==> src/rtl/compc_seq.sv <==
// Sequential magnitude comparator: CHUNK bits per cycle, MSB chunk first, early exit.
// Define COMPC_SIGNED_EN to compare two's-complement operands instead of unsigned.
module compc_seq #(
  parameter int WIDTH = 8,
  parameter int CHUNK = 2
) (
  input  logic             clk,
  input  logic             rst,
  input  logic             start,
  input  logic [WIDTH-1:0] a,
  input  logic [WIDTH-1:0] b,
  output logic             busy,
  output logic             done,
  output logic             x,
  output logic             y,
  output logic             z
);

  localparam int NCHUNK = WIDTH / CHUNK;
  localparam int IDX_W  = (NCHUNK > 1) ? $clog2(NCHUNK) : 1;

`ifdef COMPC_SIGNED_EN
  // Flipping both sign bits maps two's-complement order onto unsigned order.
  localparam logic [WIDTH-1:0] MSB_MASK = WIDTH'(1) << (WIDTH - 1);
`else
  localparam logic [WIDTH-1:0] MSB_MASK = '0;
`endif

  typedef enum logic {IDLE, CMP} state_t;

  state_t           state;
  logic [IDX_W-1:0] idx;
  logic [WIDTH-1:0] op_a;
  logic [WIDTH-1:0] op_b;
  logic [CHUNK-1:0] chunk_a;
  logic [CHUNK-1:0] chunk_b;

  assign busy    = (state == CMP);
  assign chunk_a = op_a[idx*CHUNK +: CHUNK];
  assign chunk_b = op_b[idx*CHUNK +: CHUNK];

  // NOTE: all state in this block uses non-blocking assignments so every
  // register samples pre-edge values; blocking here would create ordering races.
  always_ff @(posedge clk) begin
    if (rst) begin
      state <= IDLE;
      idx   <= '0;
      // NOTE: operand registers are cleared too, so a reset leaves no stale
      // operand data visible in the datapath.
      op_a  <= '0;
      op_b  <= '0;
      done  <= 1'b0;
      x     <= 1'b0;
      y     <= 1'b0;
      z     <= 1'b0;
    end else begin
      done <= 1'b0;
      case (state)
        IDLE: begin
          if (start) begin
            op_a  <= a ^ MSB_MASK;
            op_b  <= b ^ MSB_MASK;
            idx   <= IDX_W'(NCHUNK - 1);
            state <= CMP;
          end
        end
        CMP: begin
          if (chunk_a > chunk_b) begin
            x     <= 1'b0;
            y     <= 1'b1;
            z     <= 1'b0;
            done  <= 1'b1;
            state <= IDLE;
          end else if (chunk_a < chunk_b) begin
            x     <= 1'b1;
            y     <= 1'b0;
            z     <= 1'b0;
            done  <= 1'b1;
            state <= IDLE;
          end else if (idx == '0) begin
            x     <= 1'b0;
            y     <= 1'b0;
            z     <= 1'b1;
            done  <= 1'b1;
            state <= IDLE;
          end else begin
            idx <= idx - 1'b1;
          end
        end
      endcase
    end
  end

endmodule

==> config.mk <==
export PLATFORM = ihp-sg13g2
export DESIGN_NAME = compc_seq
export DESIGN_NICKNAME = d
export VERILOG_FILES = /design/src/rtl/compc_seq.sv
export SDC_FILE = /design/constraint.sdc
export NUM_CORES = 1
export LEC_CHECK = 0
export BUFFER_PORTS_ARGS = -buffer_cell sg13g2_buf_4
export CELL_PAD_IN_SITES_DETAIL_PLACEMENT = 0
export CELL_PAD_IN_SITES_GLOBAL_PLACEMENT = 1
export CORE_MARGIN = 24
export CORE_UTILIZATION = 39
export CTS_CLUSTER_DIAMETER = 50
export DETAILED_ROUTE_END_ITERATION = 12
export PLACE_DENSITY_LB_ADDON = 0.08
export SLEW_MARGIN = 30
export SYNTH_ARGS = -nofsm -noshare
export SYNTH_HDL_FRONTEND = slang
export SYNTH_SLANG_ARGS = --single-unit
==> constraint.sdc <==
create_clock -name clk -period 1.1 [get_ports clk]
set_clock_uncertainty 0.05 [all_clocks]
set_input_delay 0.165 -clock clk [delete_from_list [all_inputs] [get_ports clk]]
set_output_delay 0.165 -clock clk [all_outputs]
set_load 0.1 [all_outputs]
==> impl_metrics.ini, run 1 <==
[outcome]
status = finished, violations left
violations = setup timing

[logic_synthesis]
synth_top_area_share_pct = 54.24
ys_ff_latch = 23
synth.largest_area_cell = dfrbpq_1
syn-instance-count = 115
synth_area_per_cell_um2 = 18.07
yosys_warnings = 1
yosysUniqueCellTypes = 20
seq_area_frac_synth_pct = 54.24
yosysMostFrequentCell = nand2_1
synthFlopType = dfrbpq_1
synthTopCellsByArea = dfrbpq_1 (54%), nand2_1 (13%), a21oi_1 (8.7%)
synth_area_um2 = 2077
yosys-top-cells-count = nand2_1 (36), dfrbpq_1 (23), a21oi_1 (20)

[sta]
drv_fanout = 0
fin_crit_sh_pct = 113.5
max_freq_ghz = 0.8007
hold_viol = 0
fin_crit_ps = 1249
drv_slew = 0
hold_slack_ps = 78.63
setup_tns_ps = -799.7
maxSlewHeadroom_pct = 92.60
fin_ws_ps = -148.9
worstMarginPinSlew_ps = 185.7
rsz0062_at_grt = yes
finalSetupViolCount = 7

[pwr]
ir_drop_mv = 3.538
p_int_uw = 1543
power.share.clock_pct = 19.6
pwr-share-seq_pct = 64.2
pwr-share-comb_pct = 16.2
power.share.switching_pct = 19.12
powerDensity_nw_per_um2 = 674.2
p_switching_uw = 364.8
power.leakage_uw = 0.1434

[critical_path]
start_kind = flip-flop
crit_chain = mux4_1 > xnor2_1 > nand4_1 > buf_2 > mux2_1 > nor2_2
reg2reg_from = idx[0]
crit_fanout = 5
critPathRequiredTime_ps = 1120
startpoint = idx[0]
crit_path_end_kind = flip-flop
cp.arrival_ps = 1270
cpPeakStageDelay_ps = 280
cp_slowest_cell = mux4_1
critPathKind = flip-flop to flip-flop

[min_path]
hp-start = rst
hold_path.class = input pin to flip-flop

[grt]
grt_pass1_wl_um = 5810
busiest_layer = Metal2
grtUsageTotal_pct = 3.729
metal4_usage_pct = 0
grt_overflow_total = 0
grtUsagemetal2_pct = 9.925
antenna_found_initial = 0
grt_max_degree = 9
grt_pass1_vias = 979
use_metal3_pct = 5.522

[drt]
drt-pass1-iter-count = 4
drc_errors = 0
num_vias = 935
wl_um = 3715
route.metal3.wl_um = 1472
wl_per_cell_um = 19.15
post_drt_via_cell_ratio = 4.820
drt-metal2-wl_um = 2196
ant_nets = 0
wl_metal4_um = 46
drtIter0Drc = 61

[clock_tree]
ctsLongestPathBuffers = 2
clk_latency_ps = 200
cts_tree = built
numCtsBuffers = 5
htree_levels = 2
clock_sinks = 23
path_clk_slew_ps = 50
clk_root_buffer_cell = buf_4

[flow_run]
cap_violations = 0

[die]
die-area_um2 = 14640
num_rows = 18
die_width_um = 121.0
die_y_um = 121.0
ios = 24
tap_cells = 0
fp.coreArea_um2 = 4964
initial_core_util_pct = 41.85

[final_layout]
area_delta_synth_final_pct = 36.24
nets = 212
drive_gt1_share_pct = 19.59
num_antenna_cells = 0

[placed_design]
dp_hpwl_um = 2969
numPortBuffers = 23
place_congestion = 0.4644
## flip-flops by register name, summed over array words and instances (netlist names)
signal,cells
busy,1
done,1
idx,2
op_a,8
op_b,8
x,1
y,1
z,1
## kinds of logic after synthesis
family	count (synthesis)	share of synthesized area, %
and+or+nand+nor	48	17.90
AOI/OAI and AO/OA	24	10.74
DFF	23	54.24
buffers and inverters	10	5.415
muxes	7	9.956
xor gates and xnor gates	2	1.397
other	1	0.3493
## critical path, delay by kind of cell (launching register included)
family                    cells  cell delay (ps)
xor gates and xnor gates      1              120
muxes                         2              410
buffers and inverters         1              120
DFF                           1              250
and+or+nand+nor               2              180
## placed cells by master, fill, tap and decap left out, types with 2 or more instances in the layout
cell / n
a21oi_2: 2
o21ai_1: 3
mux2_1: 3
a21oi_1: 18
dfrbpq_2: 2
xnor2_1: 2
mux4_1: 4
buf_2: 3
dfrbpq_1: 21
buf_1: 32
nand2_1: 35
nor2b_1: 5
buf_4: 28
nor2_1: 2
inv_1: 4
tiehi: 23
## routing by layer
layer   up-vias  part of all wire, %
Metal4        0                  1.2
Metal3       12                   40
Metal5        -                    0
Metal2      384                   59
Metal1      539                    -
## final cells by class
class	instances	area, um2
clock buffer	7	87.09
clock inverter	1	5.443
fill	301	2134
inverter	3	16.33
multi-input combinational	81	845.5
sequential	23	1130
tie	23	166.9
timing repair buffer	56	578.8
## repair_timing
item	4_1_cts	5_1_grt
pin swaps	2	3
setup buffers	3	2
hold buffers	0	0
hold endpoints to repair	0	0
gates resized for setup	2	1
setup endpoints to repair	7	7
## through the flow
| step | setup WS, ps | instances | power (uW) | cell area [um2] | util [%] |
|---|---|---|---|---|---|
| after CTS | -129.4 | 192 | 1921 | 2811 | 56.62 |
| after global routing | -219.6 | 194 | 1991 | 2830 | 57.02 |
| after detailed placement | -176.9 | 181 | 1534 | 2685 | 54.09 |
| after floorplan | -107.9 | 137 | 1436 | 2241 | - |
| final | -148.9 | 194 | 1908 | 2830 | 57.02 |
| after global placement | -149.4 | 181 | 1529 | 2685 | 54.09 |
## worst paths after layout
kind              to  slack (ps)  cells after the start
min           idx[1]          80                      2
min reg2reg  op_b[2]         250                      2
max reg2reg   idx[0]        -150                      6
max           idx[0]        -150                      6
## power by group through the flow
| stage | Clock (uW) | Sequential (uW) | Combinational [uW] |
|---|---|---|---|
| 2_1_floorplan | 0 | 1270 | 164 |
| 5_1_grt | 426 | 1230 | 338 |
| 6_report | 375 | 1220 | 309 |
| 3_3_place_gp | 0 | 1240 | 288 |
| 3_5_place_dp | 0 | 1240 | 293 |
| 4_1_cts | 390 | 1230 | 305 |
Note: power is estimated with default switching activity, not from simulation.
==> inputs of run 2 (changes only) <==
CORE_UTILIZATION = 41   (was 39)
CTS_BUF_LIST = sg13g2_buf_2   (was unset)
==> run 2 against run 1 <==
Compared with the run above: the run still ends with setup timing unresolved; critical path depth unchanged; global-route usage about the same; wire length fell by 2.5%; critical endpoint unchanged.
==> impl_metrics.ini, run 2 (synthesis gave the netlist of run 1 again) <==
[outcome]
status = finished, violations left
violations = setup timing

[drt]
drt-pass1-iter-count = 4
drc_errors = 0
post_drt_via_cell_ratio = 4.951
ant_nets = 0
num_vias = 916
drtIter0Drc = 21
wl_per_cell_um = 19.58
wl_um = 3623

[sta]
fin_crit_ps = 1254
setup_tns_ps = -843.2
maxSlewHeadroom_pct = 91.80
worstMarginPinSlew_ps = 205.7
hold_viol = 0
fin_crit_sh_pct = 114.0
drv_fanout = 0
finalSetupViolCount = 7
max_freq_ghz = 0.7974
rsz0062_at_grt = yes
drv_slew = 0
fin_ws_ps = -154.2

[critical_path]
critPathKind = flip-flop to flip-flop
crit_fanout = 5
cpPeakStageDelay_ps = 280
critPathRequiredTime_ps = 1130
cp.arrival_ps = 1290
crit_chain = mux4_1 > xnor2_1 > nand4_1 > buf_2 > mux2_1 > nor2_2
start_kind = flip-flop
crit_path_end_kind = flip-flop
cp_slowest_cell = mux4_1

[flow_run]
cap_violations = 0

[grt]
grtUsageTotal_pct = 3.767
grt_max_degree = 9
grt_pass1_wl_um = 5716
grt_overflow_total = 0
antenna_found_initial = 0
grt_pass1_vias = 945

[pwr]
powerDensity_nw_per_um2 = 665.2
power.total_uw = 1824
ir_drop_mv = 6.397
power.leakage_uw = 0.1418

[clock_tree]
cts_tree = built
path_clk_slew_ps = 70
numCtsBuffers = 5
ctsLongestPathBuffers = 2
clk_latency_ps = 200
clk_root_buffer_cell = buf_2
htree_levels = 2
clock_sinks = 23
postCtsHoldBufs = 0

[die]
ios = 24
num_rows = 18
fp.coreArea_um2 = 4834
die_y_um = 119.2
tap_cells = 0
die_width_um = 119.2
initial_core_util_pct = 42.98
die-area_um2 = 14210

[placed_design]
placed_cell_area_um2 = 2620
place_congestion = 0.4885
numPortBuffers = 23
dp_hpwl_um = 2916

[min_path]
hold_path.class = input pin to flip-flop

[final_layout]
regArea_um2 = 1130
reg_top3 = op_a x8, op_b x8, idx x2
design_area_um2 = 2742
area_delta_synth_final_pct = 31.97
nets = 203
drive_gt1_share_pct = 22.16
num_antenna_cells = 0
final_common_cell = nand2_1
multi_input_area_um2 = 843.7
fill_cells = 278
mostFrequentLayoutCells = nand2_1 (35), tiehi (23), buf_4 (23), dfrbpq_1 (21), buf_1 (20)
[run 2: cell types whose count changed in the layout (fill, tap and decap cells not counted), sizes merged]
cell and delta:
buf -9
[run 2: worst paths after layout]
path,start,endpoint,slack (ps),cells after the start
max,idx[0],idx[0],-150,6
min,rst,op_b[0],60,2
max reg2reg,idx[0],idx[0],-150,6
min reg2reg,op_b[0],op_b[0],250,2
[run 2: final cells by class]
cell class                 instances  share of cell area [%]
tie                               23                   6.089
multi-input combinational         81                   30.77
inverter                           3                  0.5956
sequential                        23                   41.23
clock buffer                       7                   2.316
clock inverter                     1                  0.1985
timing repair buffer              47                   18.80
[run 2: critical path, delay by kind of cell (launching register included)]
| family | cells | cell delay (ps) |
|---|---|---|
| mux | 2 | 410 |
| simple gates | 2 | 180 |
| flops | 1 | 270 |
| buf+inv | 1 | 110 |
| xor+xnor | 1 | 120 |
[run 2: repair_timing]
| item | in CTS | in global routing |
|---|---|---|
| endpoints found under the setup margin | 7 | 7 |
| setup buffers | 2 | 3 |
| resized for setup | 1 | 3 |
| pin swaps | 4 | 1 |
[run 2: power by group]
part | internal (uW) | switching (uW) | total [uW]
registers | 1190 | 28.2 | 1220
logic | 148 | 149 | 298
clock network | 128 | 180 | 308
[run 2: metal layers]
layer   track usage, %  up-vias  wire [um]  share of wire, %
Metal5               0        -          0                 0
Metal4               0        0         51               1.4
Metal1               -      524          -                 -
Metal3           5.772       12       1499                41
Metal2           9.770      380       2071                57
[run 2: per-stage QoR]
stage	cells	setup slack [ps]	hold WS [ps]	util [%]
floorplan	137	-107.9	220.8	-
global placement	172	-134.6	241.0	54.20
detailed placement	172	-161.3	239.3	54.20
CTS	182	-161.4	45.24	56.04
global route	185	-236.7	35.48	56.72
finish	185	-154.2	55.83	56.72
==> inputs of run 3 (changes only) <==
==> constraint.sdc (replaced) <==
create_clock -name clk -period 1.1 [get_ports clk]
set_clock_uncertainty 0.05 [all_clocks]
set_input_delay 0.11 -clock clk [delete_from_list [all_inputs] [get_ports clk]]
set_output_delay 0.11 -clock clk [all_outputs]
set_load 0.1 [all_outputs]
==> run 3 against run 2 <==
Compared with the run above: the flow still finishes with violations (setup timing); critical path depth stayed put; cell area is 2.0% higher; cell count is 2.2% higher.
==> impl_metrics.ini, run 3 (synthesis gave the netlist of run 1 again) <==
[outcome]
status = finished, violations left
violations = setup timing

[die]
fp.coreArea_um2 = 4834
die_y_um = 119.2
ios = 24
die_width_um = 119.2
initial_core_util_pct = 42.98
num_rows = 18
die-area_um2 = 14210
tap_cells = 0

[grt]
grt_max_degree = 9
grt_pass1_vias = 981
antenna_found_initial = 0
grt_overflow_total = 0
grt_pass1_wl_um = 5767
grtUsageTotal_pct = 3.738

[clock_tree]
clk_latency_ps = 200
ctsLongestPathBuffers = 2
path_clk_slew_ps = 70
htree_levels = 2
clk_root_buffer_cell = buf_2
cts_tree = built
clock_sinks = 23
numCtsBuffers = 5

[placed_design]
pre_cts_ws_ps = -164.0
dp_hpwl_um = 2840
place_congestion = 0.4890
numPortBuffers = 23
placed_cell_area_um2 = 2620

[pwr]
power.share.clock_pct = 16.6
pwr-share-seq_pct = 66.8
ir_drop_mv = 3.425
power.total_uw = 1822
power.share.switching_pct = 19.17
p_int_uw = 1473
pwr-share-comb_pct = 16.6
powerDensity_nw_per_um2 = 651.7
p_switching_uw = 349.2
power.leakage_uw = 0.1408

[sta]
setup_tns_ps = -785.7
fin_ws_ps = -147.2
max_freq_ghz = 0.8018
rsz0062_at_grt = yes
hold_slack_ps = 21.58
maxSlewHeadroom_pct = 93.53
drv_fanout = 0
hold_viol = 0
fin_crit_sh_pct = 113.4
fin_crit_ps = 1247
finalSetupViolCount = 7
worstMarginPinSlew_ps = 162.2
drv_slew = 0

[drt]
drtIter0Drc = 48
drt-pass1-iter-count = 4
drc_errors = 0
ant_nets = 0
wl_per_cell_um = 18.96
num_vias = 911
wl_um = 3584
post_drt_via_cell_ratio = 4.820

[final_layout]
nets = 207
final_common_cell = nand2_1
reg_top3 = op_a x8, op_b x8, idx x2
num_antenna_cells = 0
design_area_um2 = 2796
mostFrequentLayoutCells = nand2_1 (35), tiehi (23), buf_4 (23), dfrbpq_1 (21), buf_1 (21)
drive_gt1_share_pct = 20.11
area_delta_synth_final_pct = 34.59

[critical_path]
reg2reg_from = idx[0]
critPathRequiredTime_ps = 1130
cp.arrival_ps = 1280
worst_r2r_endpoint = idx[0]
r2r_slack_ps = -150
critPathKind = flip-flop to flip-flop
start_kind = flip-flop
r2r_cells = 6
crit_path_end_kind = flip-flop
crit_fanout = 5

[flow_run]
cap_violations = 0

[min_path]
hold_end = op_b[3]
whs_path_depth = 3
hp-start = b[3]
hold_path.class = input pin to flip-flop
-- run 3: worst max-delay path by stage --
stage	slack, ps	depth (start not counted)	endpoint	start
2_1_floorplan	-110	6	idx[0]	idx[0]
3_3_place_gp	-130	5	idx[0]	idx[0]
3_5_place_dp	-160	5	idx[0]	idx[0]
4_1_cts	-170	5	idx[0]	idx[0]
5_1_grt	-230	6	idx[0]	idx[0]
6_report	-150	6	idx[0]	idx[0]
-- run 3: layout make-up --
cell class,count,area (um2)
inverter,3,16.33
fill,271,2038
clock buffer,7,63.50
sequential,23,1130
multi-input combinational,81,834.6
timing repair buffer,51,578.8
tie,23,166.9
clock inverter,1,5.443
-- run 3: power groups by stage --
| stage | Sequential [uW] | Clock [uW] | Combinational (uW) |
|---|---|---|---|
| 6_report | 1220 | 302 | 302 |
| 5_1_grt | 1220 | 348 | 330 |
| 4_1_cts | 1220 | 318 | 295 |
| 3_5_place_dp | 1240 | 0 | 286 |
| 3_3_place_gp | 1240 | 0 | 283 |
| 2_1_floorplan | 1270 | 0 | 164 |
-- run 3: per-stage QoR --
stage,instances,util (%)
after floorplan,137,-
after global placement,172,54.20
after detailed placement,172,54.20
after CTS,184,56.68
after global routing,189,57.85
final,189,57.85
-- run 3: timing repair --
action                                 CTS  global route
setup endpoints to repair                7             7
endpoints found under the hold margin    1             2
hold buffers                             2             2
setup buffers                            2             3
resized for setup                        1             0
gates cloned                             0             0
pin swaps                                1             2
-- run 3: worst max-delay path, cell delays in order, from the launching register on --
cell and delay (ps):
dfrbpq_2 260, mux4_1 280, xnor2_1 120, nand4_1 130, buf_2 120, mux2_1 130
nor2_2 50
-- run 3: layer usage --
metal	wire length, um	vias to the layer above	track usage (%)	share of wire [%]
Metal1	-	529	-	-
Metal5	0	-	0	0
Metal4	48	0	0	1.3
Metal3	1504	10	5.873	42
Metal2	2032	372	9.503	57
